$ cat src/rtl/itof_pipe_if.sv
// Handshake bundle for the integer-to-binary32 converter: an input
// valid/ready channel carrying the operand and its signedness, and an output
// valid/ready channel carrying the packed result and its inexact flag.
interface itof_pipe_if #(
    parameter int IW = 32
) ();
    logic          in_valid;
    logic          in_ready;
    logic [IW-1:0] in_data;
    logic          in_signed;
    logic          out_valid;
    logic          out_ready;
    logic [31:0]   out_data;
    logic          out_inexact;

    // Producer/consumer side (drives operands, accepts results)
    modport master (
        output in_valid, in_data, in_signed, out_ready,
        input  in_ready, out_valid, out_data, out_inexact
    );

    // Converter side
    modport slave (
        input  in_valid, in_data, in_signed, out_ready,
        output in_ready, out_valid, out_data, out_inexact
    );
endinterface

$ cat src/rtl/itof_pipe.sv
// Three-stage pipelined integer to IEEE-754 binary32 converter.
// S1 captures sign and magnitude, S2 normalises with a leading-zero count,
// S3 rounds (nearest-even or truncate) and packs. A bubble-collapsing ready
// chain lets any empty stage absorb a new entry even while the output stalls.
module itof_pipe #(
    parameter int IW    = 32,
    parameter int ROUND = 1
) (
    input  logic        clk,
    input  logic        rstn,
    itof_pipe_if.slave  bus
);
    localparam int   LW    = $clog2(IW + 1);
    // Extended fraction window: at least 23 frac bits + guard + one sticky bit
    localparam int   XW    = (IW - 1 > 25) ? IW - 1 : 25;
    localparam logic P_RND = (ROUND != 0);

    // Stage registers
    logic          r_v1, r_v2, r_v3;
    logic          r_sign1, r_sign2;
    logic [IW-1:0] r_mag1;
    logic [IW-1:0] r_norm2;
    logic [7:0]    r_exp2;
    logic [31:0]   r_data3;
    logic          r_inexact3;

    // Combinational nets
    logic          w_en1, w_en2, w_en3;
    logic          w_sign_in;
    logic [IW-1:0] w_mag_in;
    logic [LW-1:0] w_lzc;
    logic [IW-1:0] w_norm;
    logic [7:0]    w_exp;
    logic [XW-1:0] w_ext;
    logic [22:0]   w_frac;
    logic          w_guard;
    logic          w_sticky;
    logic          w_inc;
    logic [23:0]   w_frac_rnd;
    logic [7:0]    w_exp_out;
    logic [31:0]   w_data;
    logic          w_inexact;

    // Ready chain: a stage may load if downstream moves or it is empty
    assign w_en3        = bus.out_ready | ~r_v3;
    assign w_en2        = w_en3 | ~r_v2;
    assign w_en1        = w_en2 | ~r_v1;
    assign bus.in_ready = w_en1;

    assign bus.out_valid   = r_v3;
    assign bus.out_data    = r_data3;
    assign bus.out_inexact = r_inexact3;

    // S1 input: sign and magnitude (most negative value maps to 2^(IW-1))
    always_comb begin
        w_sign_in = bus.in_signed & bus.in_data[IW-1];
        if (w_sign_in) begin
            w_mag_in = IW'(0) - bus.in_data;
        end else begin
            w_mag_in = bus.in_data;
        end
    end

    // S2 input: leading-zero count, normalised mantissa and unbiased exponent
    always_comb begin
        w_lzc = LW'(IW);
        for (int i = 0; i < IW; i++) begin
            w_lzc = r_mag1[i] ? LW'(IW - 1 - i) : w_lzc;
        end
        w_norm = r_mag1 << w_lzc;
        w_exp  = 8'(IW - 1) - 8'(w_lzc);
    end

    // S3 input: fraction extraction, guard/sticky, rounding and packing.
    // The top bit of the normalised value is the hidden one; it is clear
    // only for a zero operand, which packs to +0.
    always_comb begin
        w_ext                  = '0;
        w_ext[XW-1 -: IW-1]    = r_norm2[IW-2:0];
        w_frac                 = w_ext[XW-1 -: 23];
        w_guard                = w_ext[XW-24];
        w_sticky               = |w_ext[XW-25:0];
        w_inc                  = P_RND & w_guard & (w_sticky | w_frac[0]);
        w_frac_rnd             = {1'b0, w_frac} + {23'd0, w_inc};
        w_exp_out              = 8'd127 + r_exp2 + {7'd0, w_frac_rnd[23]};
        if (r_norm2[IW-1]) begin
            w_data    = {r_sign2, w_exp_out, w_frac_rnd[22:0]};
            w_inexact = w_guard | w_sticky;
        end else begin
            w_data    = 32'h0000_0000;
            w_inexact = 1'b0;
        end
    end

    // Valid bits advance along the ready chain
    always_ff @(posedge clk or negedge rstn) begin
        if (!rstn) begin
            r_v1 <= 1'b0;
            r_v2 <= 1'b0;
            r_v3 <= 1'b0;
        end else begin
            if (w_en1) r_v1 <= bus.in_valid;
            if (w_en2) r_v2 <= r_v1;
            if (w_en3) r_v3 <= r_v2;
        end
    end

    // S1 capture registers
    always_ff @(posedge clk or negedge rstn) begin
        if (!rstn) begin
            r_sign1 <= 1'b0;
            r_mag1  <= '0;
        end else if (w_en1) begin
            r_sign1 <= w_sign_in;
            r_mag1  <= w_mag_in;
        end
    end

    // S2 normalise registers
    always_ff @(posedge clk or negedge rstn) begin
        if (!rstn) begin
            r_sign2 <= 1'b0;
            r_norm2 <= '0;
            r_exp2  <= 8'd0;
        end else if (w_en2) begin
            r_sign2 <= r_sign1;
            r_norm2 <= w_norm;
            r_exp2  <= w_exp;
        end
    end

    // S3 result registers; hold while the consumer stalls
    always_ff @(posedge clk or negedge rstn) begin
        if (!rstn) begin
            r_data3    <= 32'h0000_0000;
            r_inexact3 <= 1'b0;
        end else if (w_en3) begin
            r_data3    <= w_data;
            r_inexact3 <= w_inexact;
        end
    end
endmodule
$ cat src/flat_wrapper.sv
// flat-port wrapper written by rule: the top's interface ports become plain ports
module itof_pipe_flat 
#(
    parameter int IW    = 32,
    parameter int ROUND = 1
)
  (clk, rstn, bus_in_valid, bus_in_data, bus_in_signed, bus_out_ready, bus_in_ready, bus_out_valid, bus_out_data, bus_out_inexact);
  itof_pipe_if #(.IW(IW)) bus_i ();
  input  logic clk;
  input  logic rstn;
  input wire logic [$bits(bus_i.in_valid)-1:0] bus_in_valid;
  input wire logic [$bits(bus_i.in_data)-1:0] bus_in_data;
  input wire logic [$bits(bus_i.in_signed)-1:0] bus_in_signed;
  input wire logic [$bits(bus_i.out_ready)-1:0] bus_out_ready;
  output wire logic [$bits(bus_i.in_ready)-1:0] bus_in_ready;
  output wire logic [$bits(bus_i.out_valid)-1:0] bus_out_valid;
  output wire logic [$bits(bus_i.out_data)-1:0] bus_out_data;
  output wire logic [$bits(bus_i.out_inexact)-1:0] bus_out_inexact;
  assign bus_i.in_valid = bus_in_valid;
  assign bus_i.in_data = bus_in_data;
  assign bus_i.in_signed = bus_in_signed;
  assign bus_i.out_ready = bus_out_ready;
  assign bus_in_ready = bus_i.in_ready;
  assign bus_out_valid = bus_i.out_valid;
  assign bus_out_data = bus_i.out_data;
  assign bus_out_inexact = bus_i.out_inexact;
  itof_pipe #(.IW(IW), .ROUND(ROUND)) u_core (.clk(clk), .rstn(rstn), .bus(bus_i));
endmodule
$ cat config.mk
export PLATFORM = ihp-sg13g2
export DESIGN_NAME = itof_pipe_flat
export DESIGN_NICKNAME = d
export VERILOG_FILES = /design/src/rtl/itof_pipe_if.sv /design/src/rtl/itof_pipe.sv /design/src/flat_wrapper.sv
export SDC_FILE = /design/constraint.sdc
export NUM_CORES = 1
export LEC_CHECK = 0
export BUFFER_PORTS_ARGS = -buffer_cell sg13g2_buf_2
export CAP_MARGIN = 20
export CORE_ASPECT_RATIO = 0.75
export CORE_MARGIN = 20
export CORE_UTILIZATION = 60
export DETAILED_ROUTE_END_ITERATION = 12
export PLACE_DENSITY = 0.87
export SLEW_MARGIN = 30
export SYNTH_ARGS = -nofsm -noshare
export SYNTH_HDL_FRONTEND = slang
export SYNTH_SLANG_ARGS = --single-unit
$ cat constraint.sdc
create_clock -name clk -period 5.4 [get_ports clk]
set_input_delay 0 -clock clk [delete_from_list [all_inputs] [get_ports clk]]
set_output_delay 0 -clock clk [all_outputs]
set_load 0.05 [all_outputs]
==> results of run 1 <==
what timing repair did:
item,in CTS,in global routing
hold buffers,36,0
endpoints found under the setup margin,0,0
endpoints found under the hold margin,37,0
per-layer routing:
| layer | share of wire | up-vias | wire length, um |
|---|---|---|---|
| Metal1 | - | 3470 | - |
| Metal2 | 0.49 | 3267 | 13880 |
| Metal3 | 0.44 | 326 | 12540 |
| Metal4 | 0.055 | 29 | 1544 |
| Metal5 | 0.011 | - | 319 |
flip-flops by register name (all words and copies together), names as in the netlist, 6 cells and up:
register and count:
u_core.bus.out_data 32, u_core.r_mag1 32, u_core.r_norm2 32, u_core.r_exp2 6
stage by stage:
stage	power [W]	cells	instance area [um^2]
global placement	0.002281	979	13880
finish	0.003001	1036	15240
CTS	0.002992	1036	15240
global route	0.003114	1036	15240
detailed placement	0.002303	979	13880
floorplan	0.002096	913	13610
area by class of cell:
cell class | count | area (um^2) | area share
Inverter | 51 | 277.6 | 0.01822
Multi-Input combinational cell | 670 | 7092 | 0.4655
Sequential cell | 108 | 5291 | 0.3472
Timing Repair Buffer | 186 | 1805 | 0.1185
Clock inverter | 4 | 21.77 | 0.001429
Clock buffer | 17 | 749.3 | 0.04918
power breakdown:
part	switching (W)	total, W	internal, W
clock	0.000224	0.000670	0.000446
sequential	0.000120	0.00146	0.00134
combinational	0.000528	0.000867	0.000339
total	0.000871	0.00300	0.00213
synthesized netlist by cell type, types with 5 or more instances:
master and number:
a21o_1 11, a21oi_1 38, a221oi_1 26, a22oi_1 22, and2_1 19, and3_1 10, and4_1 7, buf_1 40
buf_2 20, buf_4 15, buf_8 7, dfrbpq_1 108, inv_1 51, mux2_1 32, mux4_1 10, nand2_1 132
nand2b_1 22, nand3_1 22, nand3b_1 7, nor2_1 54, nor2b_1 10, nor3_1 26, nor4_1 11, nor4_2 5
o21ai_1 119, or2_1 14, xnor2_1 28, xor2_1 25
logic make-up (layout without fill, tap and decap cells):
group                     Yosys count  after routing  synth area share
buffers and inverters             135            258           0.08988
xor gates and xnor gates           53             53           0.05654
and+or+nand+nor                   358            358            0.2323
DFF                               108            108            0.3889
AOI/OAI and AO/OA                 216            216            0.1602
muxes                              43             43           0.07215
path summary, 6_finish.rpt:
| kind | start | to | slack [ns] |
|---|---|---|---|
| max | u_core.r_mag1[18]$_DFFE_PN0P_ | u_core.r_norm2[11]$_DFFE_PN0P_ | 2.89 |
| min | bus_in_signed | u_core.r_mag1[29]$_DFFE_PN0P_ | 0.13 |
| max reg2reg | u_core.r_mag1[18]$_DFFE_PN0P_ | u_core.r_norm2[11]$_DFFE_PN0P_ | 2.89 |
| min reg2reg | u_core.bus.out_data[15]$_DFFE_PN0P_ | u_core.bus.out_data[15]$_DFFE_PN0P_ | 0.28 |
| max in group asynchronous | rstn | u_core.r_norm2[22]$_DFFE_PN0P_ | 3.57 |
| min in group asynchronous | rstn | u_core.r_exp2[2]$_DFFE_PN0P_ | 0.28 |
worst reg2reg max path, delay by kind of cell (launching register included):
kind,cells,stage delay (ns)
AOI/OAI and AO/OA,4,0.95
buffers and inverters,3,0.58
DFF,1,0.18
muxes,2,0.45
and+or+nand+nor,2,0.23
==> flow_summary_export.csv, run 1 <==
group,metric,value,unit
critical_path,cp_common_cell,"buf_1",
grt,use_metal3,0.1673,
synthesis,yosysTopAreaCell,"dfrbpq_1",
synthesis,syn-num-nets,950,
layout,final_cell_mix,"132 x nand2_1, 119 x o21ai_1, 108 x dfrbpq_1",
sta,finalHoldViolCount,0,
detailed_routing,dr.pass1.iters,5,
grt,metal2_usage,0.2549,
critical_path,crit_chain,"buf_1 > nor2b_1 > o21ai_1 > nand2_1 > a221oi_1 > buf_1 > buf_1 > mux2_1 > mux2_1 > a221oi_1 > o21ai_1",
detailed_routing,postRouteAntennaNets,0,
critical_path,cp.arrival,2.67,ns
layout,fillCellCount,1001,
floorplan,die_w,213.9,um
sta,rsz0062_at_grt,"no",
floorplan,fp.dieArea,36450,um^2
critical_path,crit_required,5.57,ns
place,place.gp.congestion,0.5390,
sta,tns,0,ns
power,p_leak,502.6,nW
sta,skew,0.01875,ns
synthesis,synthCells,913,
synthesis,synth_warnings,1,
sta,drv_fanout,1,
clocking,cts_setup_buffers,0,
sta,max_freq,0.3990,GHz
critical_path,crit_path_end_kind,"register",
floorplan,core_area,21610,um^2
grt,first_global_vias,7070,
run_status,violations,"fanout limit",
clocking,cts.htree.levels,4,
critical_path,worst-path-buf-inv,3,
layout,layout_commonest_cell,"nand2_1",
critical_path,slowest_stage,"a221oi_1",
grt,metal4_usage,0.001850,
clocking,cts_tree,"done",
detailed_routing,drt_iter0_markers,505,
critical_path,worstSetupPathDepth,11,
grt,grt_antenna_before_repair,0,
detailed_routing,via_count,7092,
detailed_routing,drcViolationCount,0,
job,cap_violations,0,
critical_path,cp_slowest_stage_delay,0.42,ns
synthesis,seq_area_frac_synth,0.3889,
sta,finalCritPeriodShare,0.4641,
clocking,clkTransAtPathRegs,0.03,ns
grt,track_usage,0.1043,
sta,period_minus_slack,2.506,ns
grt,overflow,0,
floorplan,die_y,170.4,um
floorplan,pin_count,72,
critical_path,path_delay_family,"compound AO/OA/AOI/OAI gates",
place,hpwl,21.64,mm
clocking,numCtsBuffers,17,
layout,diodes,0,
power,ir_worst_vdd,0.003861,V
layout,syn_to_final_growth,11.99,%
sta,drv_slew,0,
synthesis,synth_top_area_frac,0.3889,
grt,grt_pass1_wl,45.01,mm
synthesis,ys_types,38,
floorplan,start_util,0.6295,
layout,drive_above_1_share,0.09846,
critical_path,critical_path.max_fanout,8,
worst_hold_path,hold_class,"input port to register",
detailed_routing,drt_wl_total,28.28,mm
synthesis,ys_dominant_reg_cell,"dfrbpq_1",
synthesis,avgSynthCellArea,14.90,um^2
clocking,clk_latency,0.31,ns
sta,setup_ws,2.894,ns
clocking,ctsRootBufferMaster,"buf_8",
layout,nets,1071,
synthesis,synth_seq_cells,108,
power,powerDensity,196.9,nW/um^2
sta,maxSlewHeadroom,0.7872,
place,pre_cts_slack,3.007,ns
synthesis,syn_area,13610,um^2
clocking,clock-sinks,108,
worst_hold_path,hold_depth,5,
detailed_routing,vias_per_cell,6.846,
grt,grt-busiest-layer,"Metal2",
sta,setup_viol,0,
critical_path,timing_worst_setup_path_type,"register to register",
grt,grt_max_degree,17,
clocking,clockBufferDepth,2,
critical_path,start_kind,"register",
synthesis,synthTopCellsByArea,"dfrbpq_1 39%, o21ai_1 7.9%, nand2_1 7.0%",
sta,whs,0.1307,ns
detailed_routing,wl_per_cell,27.30,um
floorplan,taps,0,
clocking,post_cts_resized,0,
place,portBuffers,71,
run_status,status,"finished with violations",
layout,final_util,0.7049,
floorplan,rows,33,
sta,tightest_slew,0.5336,ns
critical_path,ff2ff_path_depth,11,
Power figures use the tool's default switching activity.
==> run 2: changes to the inputs <==
ABC_AREA = 1   (was default)
clock period = 2.4 ns   (was 5.4 ns; I/O delays follow)
==> flow_summary_export.csv, run 2 <==
group,metric,value,unit
run_status,status,"finished with violations",
run_status,violations,"fanout limit, setup timing",
detailed_routing,via_count,9996,
synthesis,synth_top_area_frac,0.4146,
critical_path,cp.arrival,3.41,ns
sta,drv_slew,0,
power,switching_power,0.002413,W
sta,skew,0.01530,ns
grt,grt_pass1_wl,53.42,mm
detailed_routing,postRouteAntennaNets,0,
place,place.gp.congestion,0.5353,
power,ir_worst_vdd,0.01224,V
sta,finalCritPeriodShare,1.354,
floorplan,start_util,0.6279,
power,total_power,0.007293,W
synthesis,synth_warnings,1,
synthesis,synthCells,1007,
worst_hold_path,hold_depth,4,
synthesis,synthTopCellsByArea,"dfrbpq_1 41%, nand3_1 13%, nand2_1 12%",
job,cap_violations,0,
floorplan,fp.dieArea,34660,um^2
critical_path,cp_slowest_stage_delay,0.19,ns
floorplan,pin_count,72,
detailed_routing,vias_per_cell,6.889,
clocking,clock-sinks,108,
grt,track_usage,0.1310,
synthesis,ys_top_cells_by_count,"215 x nand2_1, 176 x nand3_1, 108 x dfrbpq_1",
critical_path,r2r-start,"u_core.r_norm2[7]$_DFFE_PN0P_",
floorplan,die_y,166.3,um
critical_path,cp_common_cell,"buf_1",
grt,first_global_vias,8142,
sta,rsz0062_at_grt,"yes",
synthesis,ys_types,26,
synthesis,syn-num-nets,1044,
power,combPwrFrac,0.341,
layout,drive_above_1_share,0.2385,
critical_path,ff2ff_path_depth,43,
sta,finalHoldViolCount,0,
critical_path,crit_required,2.56,ns
layout,nets,1486,
power,power.share.sequential,0.443,
power,clkPwrFrac,0.216,
place,hpwl,20.94,mm
sta,setup_viol,57,
clocking,clockBufferDepth,2,
power,p_leak,330.2,nW
synthesis,synth_seq_cells,108,
worst_hold_path,min_from,"bus_in_data[2]",
power,switching_share,0.3309,
synthesis,yosysTopAreaCell,"dfrbpq_1",
grt,grt_antenna_before_repair,0,
power,cell_internal_pwr,0.004880,W
critical_path,worstReg2RegEnd,"u_core.bus.out_data[6]$_DFFE_PN0P_",
synthesis,seq_area_frac_synth,0.4146,
power,powerDensity,401.7,nW/um^2
worst_hold_path,min_to,"u_core.r_mag1[2]$_DFFE_PN0P_",
clocking,cts.htree.levels,4,
floorplan,taps,0,
floorplan,rows,32,
critical_path,slowest_stage,"dfrbpq_2",
place,portBuffers,71,
layout,final_cell_mix,"313 x buf_1, 176 x nand3_1, 120 x nand2_1",
critical_path,timing_worst_setup_path_type,"register to register",
floorplan,core_area,20320,um^2
sta,tns,-20.82,ns
clocking,cts_tree,"done",
sta,whs,0.01826,ns
worst_hold_path,hold_class,"input port to register",
critical_path,crit_path_end_kind,"register",
grt,grt_max_degree,17,
synthesis,avgSynthCellArea,12.67,um^2
synthesis,syn_area,12760,um^2
clocking,ctsRootBufferMaster,"buf_8",
detailed_routing,dr.pass1.iters,5,
synthesis,ys_dominant_reg_cell,"dfrbpq_1",
grt,overflow,0,
layout,diodes,0,
sta,maxSlewHeadroom,0.7592,
clocking,clkTransAtPathRegs,0.03,ns
detailed_routing,drt_iter0_markers,1272,
sta,tightest_slew,0.6037,ns
sta,drv_fanout,1,
layout,layout_commonest_cell,"buf_1",
sta,period_minus_slack,3.249,ns
sta,max_freq,0.3078,GHz
layout,syn_to_final_growth,42.27,%
clocking,numCtsBuffers,17,
detailed_routing,drcViolationCount,0,
clocking,clk_latency,0.31,ns
critical_path,critical_path.max_fanout,2,
sta,setup_ws,-0.8488,ns
floorplan,die_w,208.4,um
critical_path,start_kind,"register",
detailed_routing,drt_wl_total,44.34,mm
synthesis,yosysMostFrequentCell,"nand2_1",
detailed_routing,wl_per_cell,30.56,um
critical_path,rrSetupSlack,-0.85,ns
[run 2: critical path: cells and delay by family, from the launching register on]
| kind | cells | cell delay [ns] |
|---|---|---|
| compound gates | 1 | 0.06 |
| buf+inv | 34 | 2.33 |
| flops | 1 | 0.19 |
| simple gates | 8 | 0.53 |
[run 2: cell families (layout without fill, tap and decap cells)]
kind of cell / Yosys count / in the layout / synth area share
DFF: 108 / 108 / 0.4146
AOI/OAI and AO/OA: 146 / 146 / 0.1061
and+or+nand+nor: 556 / 556 / 0.3629
xor gates and xnor gates: 32 / 32 / 0.03640
buffers and inverters: 165 / 609 / 0.08005
[run 2: final cells by class]
| cell class | instances | area, um^2 |
|---|---|---|
| multi-input combinational | 734 | 6969 |
| fill | 536 | 2166 |
| timing repair buffer | 471 | 4416 |
| clock buffer | 17 | 749.3 |
| clock inverter | 4 | 21.77 |
| sequential | 108 | 5298 |
| inverter | 117 | 700.4 |
[run 2: power by group through the flow]
| stage | combinational, W | clock (W) | sequential [W] |
|---|---|---|---|
| finish | 0.00249 | 0.00158 | 0.00323 |
| global route | 0.00261 | 0.00164 | 0.00325 |
| CTS | 0.00199 | 0.00153 | 0.00318 |
| detailed placement | 0.00180 | 0 | 0.00319 |
| global placement | 0.00176 | 0 | 0.00318 |
| floorplan | 0.000914 | 0 | 0.00343 |
[run 2: worst max-delay path by stage]
stage,depth (start not counted),from,endpoint
global route,43,u_core.r_norm2[7]$_DFFE_PN0P_,u_core.bus.out_data[6]$_DFFE_PN0P_
finish,43,u_core.r_norm2[7]$_DFFE_PN0P_,u_core.bus.out_data[6]$_DFFE_PN0P_
floorplan,45,u_core.r_norm2[7]$_DFFE_PN0P_,u_core.bus.out_data[28]$_DFFE_PN0P_
CTS,44,u_core.r_norm2[7]$_DFFE_PN0P_,u_core.bus.out_data[28]$_DFFE_PN0P_
global placement,34,bus_in_data[0],u_core.r_mag1[31]$_DFFE_PN0P_
detailed placement,34,bus_in_data[0],u_core.r_mag1[31]$_DFFE_PN0P_
[run 2: per-layer routing]
| layer | track usage | routed length, um | part of all wire | vias to the layer above |
|---|---|---|---|---|
| Metal5 | 0.0009207 | 482 | 0.011 | - |
| Metal2 | 0.3319 | 18880 | 0.43 | 4457 |
| Metal1 | - | - | - | 4229 |
| Metal3 | 0.1946 | 16620 | 0.37 | 1220 |
| Metal4 | 0.01056 | 8353 | 0.19 | 90 |
[run 2: per-stage QoR]
step	cells	worst slack, ns	cell area, um^2	util
2_1_floorplan	1007	-0.1743	12770	-
3_3_place_gp	1200	-0.1684	14410	0.7091
3_5_place_dp	1200	-0.2824	14410	0.7091
4_1_cts	1386	-0.2195	17020	0.8376
5_1_grt	1451	-1.020	18150	0.8934
6_report	1451	-0.8488	18150	0.8934
[run 2: repair_timing]
item | CTS | global route
pin swaps | 31 | 78
hold endpoints to repair | 32 | 0
setup endpoints to repair | 37 | 60
hold buffers | 33 | 0
cloned | 0 | 0
gates resized for setup | 73 | 138
setup buffers | 134 | 165
==> run 3: changes to the inputs <==
MAX_ROUTING_LAYER = Metal4   (was default)
RECOVER_POWER = 50   (was default)
==> flow_summary_export.csv, run 3 (synthesized netlist as in run 2, its figures left out) <==
group,metric,value,unit
layout,layout_commonest_cell,"buf_1",
power,total_power,0.007269,W
grt,overflow,0,
detailed_routing,drcViolationCount,0,
detailed_routing,drt_iter0_markers,1371,
critical_path,start_kind,"register",
critical_path,crit_path_end_kind,"register",
critical_path,slowest_stage,"dfrbpq_2",
sta,setup_viol,58,
power,p_leak,323.3,nW
sta,setup_ws,-0.8044,ns
layout,syn_to_final_growth,42.36,%
sta,drv_slew,0,
layout,design_area,18170,um^2
floorplan,die_y,166.3,um
clocking,clk_latency,0.31,ns
detailed_routing,postRouteAntennaNets,0,
clocking,cts.htree.levels,4,
place,portBuffers,71,
detailed_routing,vias_per_cell,7.044,
sta,tightest_slew,0.5526,ns
grt,track_usage,0.1803,
clocking,clockBufferDepth,2,
critical_path,cp_common_cell,"nor2_2",
floorplan,core_area,20320,um^2
detailed_routing,drt_wl_total,44.71,mm
sta,maxSlewHeadroom,0.7796,
sta,finalHoldViolCount,0,
worst_hold_path,hold_class,"input port to register",
critical_path,path_delay_family,"simple AND/OR/NAND/NOR gates",
clocking,ctsRootBufferMaster,"buf_8",
floorplan,pin_count,72,
place,place_area,14410,um^2
run_status,status,"finished with violations",
sta,max_freq,0.3121,GHz
clocking,cts_tree,"done",
grt,first_global_vias,8220,
grt,grt_antenna_before_repair,0,
layout,fillCellCount,550,
clocking,clkTransAtPathRegs,0.03,ns
layout,final_cell_mix,"340 x buf_1, 176 x nand3_1, 118 x nand2_1",
floorplan,start_util,0.6279,
grt,grt_pass1_wl,53.51,mm
floorplan,rows,32,
sta,skew,0.007382,ns
floorplan,taps,0,
detailed_routing,dr.pass1.iters,7,
layout,drive_above_1_share,0.2185,
critical_path,timing_worst_setup_path_type,"register to register",
power,powerDensity,400.2,nW/um^2
critical_path,cp.arrival,3.37,ns
detailed_routing,wl_per_cell,30.92,um
sta,period_minus_slack,3.204,ns
critical_path,crit_required,2.57,ns
clocking,numCtsBuffers,17,
critical_path,cp_slowest_stage_delay,0.20,ns
grt,grt_max_degree,17,
critical_path,worst-path-buf-inv,15,
detailed_routing,via_count,10190,
run_status,violations,"fanout limit, setup timing",
sta,rsz0062_at_grt,"yes",
sta,finalCritPeriodShare,1.335,
place,place.gp.congestion,0.6663,
layout,diodes,0,
clocking,clock-sinks,108,
floorplan,die_w,208.4,um
job,cap_violations,0,
sta,drv_fanout,1,
power,ir_worst_vdd,0.02704,V
place,hpwl,20.94,mm
floorplan,fp.dieArea,34660,um^2
layout,nets,1481,
critical_path,critical_path.max_fanout,3,
==> run 3: cell types whose count changed in the layout (fill, tap and decap cells not counted), sizes merged <==
cell	before	now
buf	455	450
==> run 3: final cells by class <==
| class | count | area (um^2) | share of cell area |
|---|---|---|---|
| multi-input combinational | 734 | 6975 | 0.3839 |
| sequential | 108 | 5298 | 0.2916 |
| timing repair buffer | 466 | 4422 | 0.2434 |
| clock buffer | 17 | 749.3 | 0.04125 |
| inverter | 117 | 700.4 | 0.03855 |
| clock inverter | 4 | 21.77 | 0.001199 |
==> run 3: timing repair <==
action / 4_1_cts / 5_1_grt
endpoints found under the setup margin: 37 / 60
setup buffers: 134 / 158
hold endpoints to repair: 32 / 0
hold buffers: 33 / 0
cloned: 0 / 0
pin swaps: 31 / 84
gates resized for setup: 73 / 146
==> run 3: final timing paths <==
kind,cells after the start,slack (ns),end,from
max,44,-0.80,u_core.bus.out_data[30]$_DFFE_PN0P_,u_core.r_norm2[8]$_DFFE_PN0P_
min,4,0.05,u_core.r_mag1[2]$_DFFE_PN0P_,bus_in_data[2]
max reg2reg,44,-0.80,u_core.bus.out_data[30]$_DFFE_PN0P_,u_core.r_norm2[8]$_DFFE_PN0P_
min reg2reg,2,0.29,u_core.bus.out_data[31]$_DFFE_PN0P_,u_core.r_sign2$_DFFE_PN0P_
max in group asynchronous,5,1.19,u_core.r_norm2[29]$_DFFE_PN0P_,rstn
min in group asynchronous,2,0.31,u_core.bus.out_data[7]$_DFFE_PN0P_,rstn
==> run 3: per-layer routing <==
| metal | track usage | wire, um | vias to the layer above |
|---|---|---|---|
| Metal1 | - | - | 4232 |
| Metal2 | 0.3310 | 18520 | 4592 |
| Metal3 | 0.1946 | 17410 | 1361 |
| Metal4 | 0.01181 | 8781 | 0 |
| Metal5 | - | 0 | - |
==> run 3: worst register-to-register path: cells and delay by family (launching register included) <==
kind,cells,stage delay [ns]
compound gates,2,0.26
flops,1,0.20
buf+inv,15,0.77
simple gates,27,1.85
==> run 3: metrics by stage <==
step                TNS, ns  setup WS [ns]  hold slack, ns  utilization  cells
floorplan           -0.8098        -0.1743         0.09675            -   1007
global placement     -2.109        -0.1684          0.1650       0.7091   1200
detailed placement   -4.456        -0.2824          0.1644       0.7091   1200
CTS                  -3.126        -0.2195        0.004489       0.8376   1386
global route         -33.84         -1.013         0.02182       0.8939   1446
finish               -23.28        -0.8044         0.04665       0.8939   1446
==> run 3: report_power, final <==
part / total [W] / switching (W) / internal, W
Sequential: 0.00322 / 0.000216 / 0.00301
Combinational: 0.00248 / 0.00163 / 0.000852
Clock: 0.00157 / 0.000563 / 0.00101
Total: 0.00727 / 0.00241 / 0.00486
